**src/rtl/list_walker.sv**
```systemverilog
// list_walker: walks a cons-cell chain through memory_unit, streaming car values until cdr == NIL.
// Optional length limit enabled by defining LIST_WALKER_LEN_LIMIT_EN (abort at MAX_LEN with error).
`default_nettype none

module list_walker #(
  parameter int                DATA_W  = 24,
  parameter logic [DATA_W-1:0] NIL     = '0,
  parameter int                LEN_W   = 16,
  parameter int                MAX_LEN = 1024
) (
  input  logic              clk,
  input  logic              rst,
  input  logic              start_i,
  input  logic [DATA_W-1:0] head_i,
  output logic              busy_o,
  output logic              done_o,
  output logic              error_o,
  output logic [LEN_W-1:0]  length_o,
  output logic              elem_valid_o,
  output logic [DATA_W-1:0] elem_data_o,
  input  logic              elem_ready_i,
  output logic              mem_car_o,
  output logic              mem_cdr_o,
  output logic              mem_cons_o,
  output logic [DATA_W-1:0] mem_data_in_o,
  input  logic [DATA_W-1:0] mem_data_out_i,
  input  logic              mem_ready_i
);

  typedef enum logic [3:0] {
    S_IDLE     = 4'd0,
    S_REQ_CAR  = 4'd1,
    S_GRD_CAR  = 4'd2,
    S_WAIT_CAR = 4'd3,
    S_EMIT     = 4'd4,
    S_REQ_CDR  = 4'd5,
    S_GRD_CDR  = 4'd6,
    S_WAIT_CDR = 4'd7,
    S_FIN      = 4'd8
  } state_t;

`ifdef LIST_WALKER_LEN_LIMIT_EN
  localparam logic [LEN_W:0] LIMIT = (LEN_W+1)'(MAX_LEN);
`endif

  state_t              state_q, state_d;
  logic [DATA_W-1:0]   ptr_q, ptr_d;
  logic                busy_q, busy_d;
  logic                done_q, done_d;
  logic                error_q, error_d;
  logic [LEN_W-1:0]    length_q, length_d;
  logic                elem_valid_q, elem_valid_d;
  logic [DATA_W-1:0]   elem_data_q, elem_data_d;
  logic                mem_car_q, mem_car_d;
  logic                mem_cdr_q, mem_cdr_d;
  logic [DATA_W-1:0]   mem_addr_q, mem_addr_d;

  always_comb begin
    state_d      = state_q;
    ptr_d        = ptr_q;
    busy_d       = busy_q;
    done_d       = 1'b0;
    error_d      = 1'b0;
    length_d     = length_q;
    elem_valid_d = elem_valid_q;
    elem_data_d  = elem_data_q;

    case (state_q)
      S_IDLE: begin
        // done_q high here means this is the done cycle; a coincident start is dropped
        if (start_i && !done_q) begin
          busy_d   = 1'b1;
          length_d = '0;
          if (head_i == NIL) begin
            state_d = S_FIN;
          end else begin
            ptr_d   = head_i;
            state_d = S_REQ_CAR;
          end
        end
      end
      S_REQ_CAR: state_d = S_GRD_CAR;
      S_GRD_CAR: state_d = S_WAIT_CAR;
      S_WAIT_CAR: begin
        if (mem_ready_i) begin
          elem_data_d  = mem_data_out_i;
          elem_valid_d = 1'b1;
          state_d      = S_EMIT;
        end
      end
      S_EMIT: begin
        if (elem_ready_i) begin
          elem_valid_d = 1'b0;
          if (length_q != '1) begin
            length_d = length_q + 1'b1;
          end
          state_d = S_REQ_CDR;
`ifdef LIST_WALKER_LEN_LIMIT_EN
          if ({1'b0, length_d} == LIMIT) begin
            state_d = S_FIN;
          end
`endif
        end
      end
      S_REQ_CDR: state_d = S_GRD_CDR;
      S_GRD_CDR: state_d = S_WAIT_CDR;
      S_WAIT_CDR: begin
        if (mem_ready_i) begin
          ptr_d   = mem_data_out_i;
          state_d = (mem_data_out_i == NIL) ? S_FIN : S_REQ_CAR;
        end
      end
      S_FIN: begin
        done_d  = 1'b1;
        busy_d  = 1'b0;
`ifdef LIST_WALKER_LEN_LIMIT_EN
        error_d = ({1'b0, length_q} == LIMIT);
`endif
        state_d = S_IDLE;
      end
      default: state_d = S_IDLE;
    endcase

    // Strobes are registered off the next state so they coincide exactly with REQ_x
    mem_car_d  = (state_d == S_REQ_CAR);
    mem_cdr_d  = (state_d == S_REQ_CDR);
    mem_addr_d = (mem_car_d || mem_cdr_d) ? ptr_d : '0;
  end

  always_ff @(posedge clk or negedge rst) begin
    if (!rst) begin
      state_q      <= S_IDLE;
      ptr_q        <= '0;
      busy_q       <= 1'b0;
      done_q       <= 1'b0;
      error_q      <= 1'b0;
      length_q     <= '0;
      elem_valid_q <= 1'b0;
      elem_data_q  <= '0;
      mem_car_q    <= 1'b0;
      mem_cdr_q    <= 1'b0;
      mem_addr_q   <= '0;
    end else begin
      state_q      <= state_d;
      ptr_q        <= ptr_d;
      busy_q       <= busy_d;
      done_q       <= done_d;
      error_q      <= error_d;
      length_q     <= length_d;
      elem_valid_q <= elem_valid_d;
      elem_data_q  <= elem_data_d;
      mem_car_q    <= mem_car_d;
      mem_cdr_q    <= mem_cdr_d;
      mem_addr_q   <= mem_addr_d;
    end
  end

  assign busy_o        = busy_q;
  assign done_o        = done_q;
  assign error_o       = error_q;
  assign length_o      = length_q;
  assign elem_valid_o  = elem_valid_q;
  assign elem_data_o   = elem_data_q;
  assign mem_car_o     = mem_car_q;
  assign mem_cdr_o     = mem_cdr_q;
  assign mem_cons_o    = 1'b0;
  assign mem_data_in_o = mem_addr_q;

endmodule

`default_nettype wire

```
**config.mk**
```make
export PLATFORM = ihp-sg13g2
export DESIGN_NAME = list_walker
export DESIGN_NICKNAME = d
export VERILOG_FILES = /design/src/rtl/list_walker.sv
export SDC_FILE = /design/constraint.sdc
export NUM_CORES = 1
export LEC_CHECK = 0
export ABC_AREA = 1
export BUFFER_PORTS_ARGS = -buffer_cell sg13g2_buf_4
export CELL_PAD_IN_SITES_DETAIL_PLACEMENT = 1
export CELL_PAD_IN_SITES_GLOBAL_PLACEMENT = 1
export CORE_ASPECT_RATIO = 1.75
export CORE_MARGIN = 17
export CORE_UTILIZATION = 42
export CTS_CLUSTER_SIZE = 4
export DETAILED_ROUTE_END_ITERATION = 8
export GPL_TIMING_DRIVEN = 0
export PLACE_DENSITY = 0.82
export SLEW_MARGIN = 20
export SYNTH_ARGS = -nofsm -noshare
export SYNTH_HDL_FRONTEND = slang
export SYNTH_SLANG_ARGS = --single-unit
```
**constraint.sdc**
```tcl
create_clock -name clk -period 2 [get_ports clk]
set_input_delay 0.3 -clock clk [delete_from_list [all_inputs] [get_ports clk]]
set_output_delay 0.3 -clock clk [all_outputs]
set_load 0.005 [all_outputs]
```
==> flow_summary.yaml, run 1 <==
outcome:
  status: "finished, violations left"
  violations: "max-fanout violations"
route:
  routedWlPerCell_um: 31.2
  first_iter_violations: 144
  drc: 0
  wirelength_um: 20400
  dr_total_vias: 3880
  firstDrtPassIters: 4
  antenna_left: 0
  avgViaCountPerCell: 5.94
timing:
  fin_crit_sh_pct: 93.8
  setup_ws_ns: 0.125
  finalSetupViolCount: 0
  tns_ns: 0
  holdWs_ns: 0.204
  slew_violations: 0
  finClkSkew_ns: 0.00704
  drv_fanout: 1
  fmax_ghz: 0.533
  min_period_ns: 1.88
  max_slew_margin_pct: 87.7
  hold_viol: 0
  worstMarginPinSlew_ns: 0.307
logic_synthesis:
  synth_top_area_cell: "dfrbpq_1"
  ys_ff_latch: 97
  yosysMostFrequentCell: "dfrbpq_1"
  ys.flop_type: "dfrbpq_1"
  ys_top_cells_by_area: "dfrbpq_1, inv_1, nand2_1"
  avgSynthCellArea_um2: 17.0
  synth_cells: 456
  synthDistinctLibCells: 24
  synth_area_um2: 7760
  synth_common_cells: "dfrbpq_1, inv_1, nand2_1"
  yosysSeqAreaShare_pct: 61.3
  ys_warn_count: 1
  synth.top_cell.area_share_pct: 61.3
critical_path:
  cp.arrival_ns: 2.05
  worstRegToRegCells: 13
  r2r_setup_slack_ns: 0.12
  cp_slowest_cell: "dfrbpq_1"
  rr_endpoint: "length_o[8]$_DFFE_PN0P_"
  crit_start: "length_o[1]$_DFFE_PN0P_"
  crit_path_end: "length_o[8]$_DFFE_PN0P_"
  cp_max_fo: 8
  crit_path_max_incr_delay_ns: 0.22
  path_cells: "nand2_2 -> nor3_2 -> nand4_1 -> nor3_2 -> nand4_1 -> nor3_2 -> nand3_1 -> buf_4 -> nand2_2 -> buf_8 -> buf_4 -> nand2_1 -> nand2_1"
  worstSetupPathType: "reg -> reg"
  crit-reg2reg-launch: "length_o[1]$_DFFE_PN0P_"
  start_kind: "register"
  cp-end-kind: "register"
  required_ns: 2.18
  critPathMostFrequentCell: "nor3_2"
pwr:
  power.total_mw: 7.09
  pwr_density_cell_nw_per_um2: 663
  power_frac_seq_pct: 51.6
  p_leak_nw: 481
  clkPwrFrac_pct: 25.7
  swShare_pct: 22.0
  switchingPower_mw: 1.56
  vdd_drop_max_uv: 5200
  p_int_mw: 5.53
  combinationalPowerShare_pct: 22.7
placed_design:
  hpwl_um: 16300
  portBuffers: 121
  place_ws_ns: -0.105
  dp_cells: 611
  dpl_cell_area_um2: 9760
  gp_congestion: 0.560
layout:
  n_antenna_cell: 0
  layout.cells.non_filler: 653
  drive_gt1_share_pct: 23.9
  final_nets: 693
  final_area_um2: 10700
  nFillCells: 1175
  utilization_pct: 58.9
  area_growth_syn_to_layout_pct: 37.8
clock_tree:
  holdBufCountCts: 0
  cts_root_buf: "buf_8"
  cts_tree: "done"
  cts.sinks: 97
  h-tree-depth: 4
  cts_max_path_buffers: 2
  numCtsBuffers: 17
  clk_latency_ns: 0.29
  clk_pin_slew_worst_paths_ns: 0.03
global_route:
  grt-ovfl-total: 0
  grt_start_max_net_pins: 17
  grt_pass1_wl_um: 30800
  grt_pass1_vias: 4101
  grt_usage_pct: 9.78
  grt_antenna_before_repair: 0
die:
  core_area_um2: 18200
  fp.dieH_um: 214
  fp-row-count: 47
  boundaryPins: 124
  dieWidth_um: 137
  fp.dieArea_um2: 29200
  floorplan.initialDensity_pct: 42.7
  num_tap_cells: 0
job:
  maxCapViolCount: 0
worst_hold_path:
  hold_class: "in -> reg"
  holdCritStartpoint: "mem_data_out_i[22]"
[worst max-delay path: cells and delay by family, from the launching register on]
| kind | cells | cell delay (ns) |
|---|---|---|
| flops | 1 | 0.22 |
| simple gates | 10 | 1.22 |
| buf+inv | 3 | 0.31 |
[timing repair]
action / 4_1_cts / 5_1_grt
hold endpoints to repair: 0 / 0
setup buffers: 3 / 7
gates resized for setup: 2 / 7
setup endpoints to repair: 22 / 42
pin swaps: 3 / 5
[power groups by stage]
stage	logic, mW	registers, mW	clock network (mW)
final	1.61	3.66	1.82
after global routing	1.77	3.70	1.92
after CTS	1.61	3.67	1.84
after detailed placement	1.59	3.69	0
after global placement	1.48	3.67	0
after floorplan	0.711	3.64	0
[flip-flops by register name, summed over array words and instances (netlist names)]
register,count
elem_valid_o,1
ptr_q,24
busy_o,1
state_q,4
length_o,16
done_o,1
elem_data_o,24
mem_cdr_o,1
mem_data_in_o,24
mem_car_o,1
[logic make-up (layout without fill, tap and decap cells)]
logic type,after synthesis,after routing,synth area share (%)
other,1,2,0.0936
DFF,97,97,61.3
AOI/OAI and AO/OA,73,73,9.11
muxes,9,9,2.11
and+or+nand+nor,177,177,19.5
buffers and inverters,99,295,7.91
[per-layer routing]
layer	up-vias	routed length, um	global-route usage [%]
Metal5	-	0	0
Metal4	0	594	0.357
Metal3	94	7870	13.3
Metal2	1843	11900	26.8
Metal1	1943	-	-
[how the worst min path moves through the flow]
| stage | slack (ns) | to | cells past startpoint |
|---|---|---|---|
| after floorplan | 0.27 | elem_valid_o$_DFFE_PN0P_ | 2 |
| after global placement | 0.28 | elem_valid_o$_DFFE_PN0P_ | 2 |
| after detailed placement | 0.29 | elem_data_o[5]$_DFFE_PN0P_ | 2 |
| after CTS | 0.19 | elem_data_o[22]$_DFFE_PN0P_ | 2 |
| after global routing | 0.18 | elem_data_o[22]$_DFFE_PN0P_ | 2 |
| final | 0.20 | elem_data_o[22]$_DFFE_PN0P_ | 2 |
[layout make-up]
class | instances | area, um2 | share of cell area (%)
Clock inverter | 15 | 81.6 | 0.764
Buffer | 23 | 200 | 1.87
Sequential cell | 97 | 4750 | 44.5
Clock buffer | 17 | 749 | 7.01
Multi-Input combinational cell | 259 | 2390 | 22.3
Timing Repair Buffer | 164 | 2090 | 19.6
Inverter | 76 | 415 | 3.89
Tie cell | 2 | 14.5 | 0.136
[cells in the final DEF (no fill, tap or decap)]
| cell | Yosys | layout |
|---|---|---|
| a21o_1 | 1 | 1 |
| a21oi_1 | 5 | 5 |
| a22oi_1 | 23 | 23 |
| and2_1 | 1 | 1 |
| buf_1 | 19 | 58 |
| buf_16 | 0 | 16 |
| buf_2 | 1 | 2 |
| buf_4 | 2 | 126 |
| buf_8 | 1 | 2 |
| dfrbpq_1 | 97 | 96 |
| dfrbpq_2 | 0 | 1 |
| inv_1 | 76 | 90 |
| inv_2 | 0 | 1 |
| mux2_1 | 9 | 9 |
| nand2_1 | 56 | 56 |
| nand2_2 | 4 | 4 |
| nand2b_1 | 4 | 4 |
| nand3_1 | 20 | 20 |
| nand4_1 | 9 | 9 |
| nor2_1 | 26 | 26 |
| nor2_2 | 1 | 1 |
| nor2b_1 | 28 | 28 |
| nor3_1 | 19 | 19 |
| nor3_2 | 3 | 3 |
| nor4_1 | 6 | 6 |
| o21ai_1 | 44 | 44 |
| tielo | 1 | 2 |
Power figures use the tool's default switching activity.
==> inputs of run 2 (changes only) <==
- CORE_ASPECT_RATIO: 1.75 -> 1.25
==> run 2 against run 1 <==
Compared with the run above: first-iteration DRC count grew 21%; flip-flop and latch count did not move; wire length decreased by 2.4%; critical path type unchanged; sequential share of layout area is 0.15 points higher; the run still ends with max-fanout violations unresolved; register-to-register slack worse by 0.04 ns; largest cell class unchanged; maximum frequency down 1.9%; setup slack got worse by 0.037 ns.
==> flow_summary.yaml, run 2 (synthesized netlist as in run 1, its figures left out) <==
global_route:
  grt_pass1_wl_um: 30300
  grt_start_max_net_pins: 17
  grt_antenna_before_repair: 0
  grt_usage_pct: 9.59
  grt-ovfl-total: 0
  grt_pass1_vias: 4129
outcome:
  status: "finished, violations left"
  violations: "max-fanout violations"
clock_tree:
  clk_latency_ns: 0.30
  cts_root_buf: "buf_8"
  clk_pin_slew_worst_paths_ns: 0.03
  holdBufCountCts: 0
  cts_tree: "done"
  h-tree-depth: 4
  cts.sinks: 97
  cts_max_path_buffers: 2
  numCtsBuffers: 17
critical_path:
  r2r_setup_slack_ns: 0.09
  path_cells: "nand2_2 -> nor3_2 -> nand4_1 -> nor3_2 -> nand4_1 -> nor3_2 -> nand3_1 -> buf_4 -> nand2_2 -> buf_8 -> buf_2 -> nand2_1 -> nand2_1"
  cp-end-kind: "register"
  crit_start: "length_o[1]$_DFFE_PN0P_"
  critPathMostFrequentCell: "nor3_2"
  cp_slowest_cell: "dfrbpq_1"
  cp.arrival_ns: 2.09
  crit-reg2reg-launch: "length_o[1]$_DFFE_PN0P_"
  worstSetupPathType: "reg -> reg"
  crit_path_max_incr_delay_ns: 0.22
  start_kind: "register"
  cp_max_fo: 8
  required_ns: 2.18
layout:
  drive_gt1_share_pct: 24.0
  final_cell_mix: "buf_4, dfrbpq_1, inv_1, nand2_1, buf_1"
  final_common_cell: "buf_4"
  area_growth_syn_to_layout_pct: 37.3
  n_antenna_cell: 0
  final_nets: 690
die:
  fp.dieArea_um2: 28900
  num_tap_cells: 0
  dieWidth_um: 156
  boundaryPins: 124
  fp-row-count: 39
  core_area_um2: 17800
  fp.dieH_um: 186
  floorplan.initialDensity_pct: 43.5
route:
  wirelength_um: 19900
  routedWlPerCell_um: 30.6
  first_iter_violations: 174
  antenna_left: 0
  avgViaCountPerCell: 5.81
  drc: 0
  dr_total_vias: 3776
  firstDrtPassIters: 4
timing:
  min_period_ns: 1.91
  fmax_ghz: 0.523
  holdWs_ns: 0.206
  fin_crit_sh_pct: 95.6
  max_slew_margin_pct: 89.4
  drv_fanout: 1
  slew_violations: 0
  finClkSkew_ns: 0.00959
  hold_viol: 0
  setup_ws_ns: 0.0883
  finalSetupViolCount: 0
  tns_ns: 0
  worstMarginPinSlew_ns: 0.267
placed_design:
  hpwl_um: 15900
  portBuffers: 121
  gp_congestion: 0.565
  place_ws_ns: -0.148
pwr:
  pwr_density_cell_nw_per_um2: 662
  p_leak_nw: 464
  vdd_drop_max_uv: 8590
job:
  maxCapViolCount: 0
worst_hold_path:
  hold_class: "in -> reg"
  holdCritStartpoint: "mem_data_out_i[17]"
run 2: critical path, delay by kind of cell, from the launching register on:
kind / cells / cell delay (ns)
buffers and inverters: 3 / 0.34
AND/OR/NAND/NOR: 10 / 1.22
flip-flops: 1 / 0.22
run 2: layout make-up:
| class | count | area [um2] |
|---|---|---|
| Buffer | 23 | 200 |
| Clock buffer | 17 | 749 |
| Clock inverter | 15 | 81.6 |
| Fill cell | 1147 | 7180 |
| Inverter | 76 | 414 |
| Multi-Input combinational cell | 259 | 2390 |
| Sequential cell | 97 | 4750 |
| Tie cell | 2 | 14.5 |
| Timing Repair Buffer | 161 | 2050 |
run 2: path summary, 6_finish.rpt:
path	end	depth (start not counted)
max	length_o[8]$_DFFE_PN0P_	13
min	elem_data_o[17]$_DFFE_PN0P_	3
max reg2reg	length_o[8]$_DFFE_PN0P_	13
min reg2reg	elem_data_o[17]$_DFFE_PN0P_	2
max in group asynchronous	mem_data_in_o[11]$_DFF_PN0_	5
min in group asynchronous	elem_data_o[23]$_DFFE_PN0P_	2
run 2: metal layers:
layer	routed length [um]	GRT usage [%]	vias up
Metal1	-	-	1929
Metal2	11300	26.3	1764
Metal3	7840	13.4	83
Metal4	723	0.111	0
Metal5	0	0	-
run 2: per-stage QoR:
stage               utilization (%)  std cells  total power [mW]  area [um2]
finish                         59.8        650              7.05       10700
global route                   59.8        650              7.36       10700
CTS                            59.5        646              7.09       10600
detailed placement             54.8        612              5.25        9770
global placement               53.4        578              5.14        9520
floorplan                         -        457              4.35        7770
run 2: report_power, final:
group / internal, mW / total (mW) / switching (mW)
registers: 3.48 / 3.66 / 0.179
clock network: 1.22 / 1.82 / 0.600
logic: 0.819 / 1.57 / 0.752
total: 5.52 / 7.05 / 1.53
run 2: repair_timing:
action                     in CTS  in global routing
setup buffers                   2                  4
setup endpoints to repair       8                 43
gates resized for setup         0                  6
pin swaps                       2                  4
cloned                          0                  0
==> inputs of run 3 (changes only) <==
- CORE_MARGIN: 17 -> not set
- SKIP_LAST_GASP: not set -> 1
==> run 3 against run 2 <==
Compared with the run above: the run still ends with max-fanout violations unresolved; sequential power is essentially flat; maximum frequency grew 2.5%; sequential share of layout area is essentially flat; core utilization is essentially flat; flip-flop and latch count is the same; clock skew shrank 0.0028 ns; cell count shrank 0.15%.
==> flow_summary.yaml, run 3 (synthesized netlist as in run 1, its figures left out) <==
clock_tree:
  cts.sinks: 97
  h-tree-depth: 4
  cts_root_buf: "buf_8"
  cts_max_path_buffers: 2
  numCtsBuffers: 17
  clk_pin_slew_worst_paths_ns: 0.03
  cts_tree: "done"
  clk_latency_ns: 0.30
pwr:
  clkPwrFrac_pct: 25.8
  swShare_pct: 21.6
  switchingPower_mw: 1.52
  vdd_drop_max_uv: 7170
  p_int_mw: 5.52
  power.total_mw: 7.04
  pwr_density_cell_nw_per_um2: 661
  combinationalPowerShare_pct: 22.3
  power_frac_seq_pct: 51.9
  p_leak_nw: 466
timing:
  worstMarginPinSlew_ns: 0.272
  fin_crit_sh_pct: 93.3
  slew_violations: 0
  min_period_ns: 1.87
  fmax_ghz: 0.536
  drv_fanout: 1
  hold_viol: 0
  tns_ns: 0
  finalSetupViolCount: 0
  finClkSkew_ns: 0.00676
  max_slew_margin_pct: 89.1
  holdWs_ns: 0.204
global_route:
  grt_pass1_vias: 4052
  grt_usage_pct: 9.30
  grt_pass1_wl_um: 29800
  grt-ovfl-total: 0
  grt_antenna_before_repair: 0
  grt_start_max_net_pins: 17
layout:
  n_antenna_cell: 0
  area_growth_syn_to_layout_pct: 37.3
  drive_gt1_share_pct: 23.9
  regArea_um2: 4750
  multi_input_area_um2: 2390
  final_cell_mix: "buf_4, dfrbpq_1, inv_1, nand2_1, buf_1"
  final_nets: 689
  final_common_cell: "buf_4"
  layout.cells.non_filler: 649
  final_area_um2: 10700
  nFillCells: 1148
route:
  antenna_left: 0
  firstDrtPassIters: 4
  dr_total_vias: 3813
  routedWlPerCell_um: 30.1
  avgViaCountPerCell: 5.88
  drc: 0
  first_iter_violations: 228
  wirelength_um: 19500
die:
  fp.dieArea_um2: 29300
  floorplan.initialDensity_pct: 43.5
  boundaryPins: 124
  dieWidth_um: 157
  fp.dieH_um: 187
  num_tap_cells: 0
  core_area_um2: 17800
  fp-row-count: 39
critical_path:
  cp_max_fo: 8
  critPathTopFamily: "simple AND/OR/NAND/NOR gates"
  cp_slowest_cell: "dfrbpq_1"
  start_kind: "register"
  path_cells: "nand2_2 -> nor3_2 -> nand4_1 -> buf_2 -> nor3_2 -> nand4_1 -> nor3_2 -> nand3_1 -> buf_4 -> nand2_2 -> buf_8 -> buf_2 -> nand2_1 -> nand2_1"
  critPathMostFrequentCell: "nor3_2"
  critPathBufInv: 4
  crit_path_max_incr_delay_ns: 0.23
  worstSetupPathType: "reg -> reg"
  required_ns: 2.18
  cp-end-kind: "register"
  r2r_setup_slack_ns: 0.13
  cp.arrival_ns: 2.04
outcome:
  violations: "max-fanout violations"
  status: "finished, violations left"
placed_design:
  portBuffers: 121
  dpl_cell_area_um2: 9760
  gp_congestion: 0.567
  dp_cells: 611
  hpwl_um: 15700
worst_hold_path:
  hold_class: "in -> reg"
job:
  maxCapViolCount: 0
[run 3: changes by cell type in the layout (fill, tap and decap cells not counted), sizes merged]
| cell | before | now |
|---|---|---|
| buf | 201 | 200 |
[run 3: repair_timing]
action	4_1_cts	5_1_grt
hold buffers	0	0
setup endpoints to repair	8	43
resized for setup	0	5
pin swaps	2	4
setup buffers	2	4
[run 3: cell type report]
cell class	count	share of cell area, %
Inverter	76	3.88
Multi-Input combinational cell	259	22.4
Clock buffer	17	7.04
Timing Repair Buffer	160	19.3
Clock inverter	15	0.767
Sequential cell	97	44.6
Buffer	23	1.87
Tie cell	2	0.136
[run 3: metal layers]
metal	wire length (um)	GRT usage (%)	part of all wire, %
Metal2	11200	25.4	57
Metal3	7910	13.0	40
Metal4	407	0.266	2.1
Metal5	0	0	0
[run 3: stage by stage]
step                      setup slack (ns)  util [%]
after floorplan                      0.495         -
after global placement               0.116      53.4
after detailed placement           -0.0633      54.7
after CTS                          0.00844      59.5
after global routing               -0.0341      59.7
final                                0.135      59.7
[run 3: power by group through the flow]
stage	clock (mW)	sequential [mW]	combinational, mW
after floorplan	0	3.64	0.711
after global placement	0	3.66	1.47
after detailed placement	0	3.68	1.57
after CTS	1.84	3.66	1.58
after global routing	1.92	3.70	1.73
final	1.82	3.66	1.57
[run 3: worst reg2reg max path, delay by kind of cell (launching register included)]
family,cells,stage delay (ns)
and+or+nand+nor,10,1.06
DFF,1,0.23
buffers and inverters,4,0.46
[run 3: final timing paths]
path / start / to / depth (start not counted)
min: mem_data_out_i[20] / elem_data_o[20]$_DFFE_PN0P_ / 3
min in group asynchronous: rst / length_o[6]$_DFFE_PN0P_ / 2
max reg2reg: length_o[0]$_DFFE_PN0P_ / length_o[12]$_DFFE_PN0P_ / 14
max: length_o[0]$_DFFE_PN0P_ / length_o[12]$_DFFE_PN0P_ / 14
min reg2reg: elem_data_o[11]$_DFFE_PN0P_ / elem_data_o[11]$_DFFE_PN0P_ / 2
max in group asynchronous: rst / ptr_q[11]$_DFF_PN0_ / 5
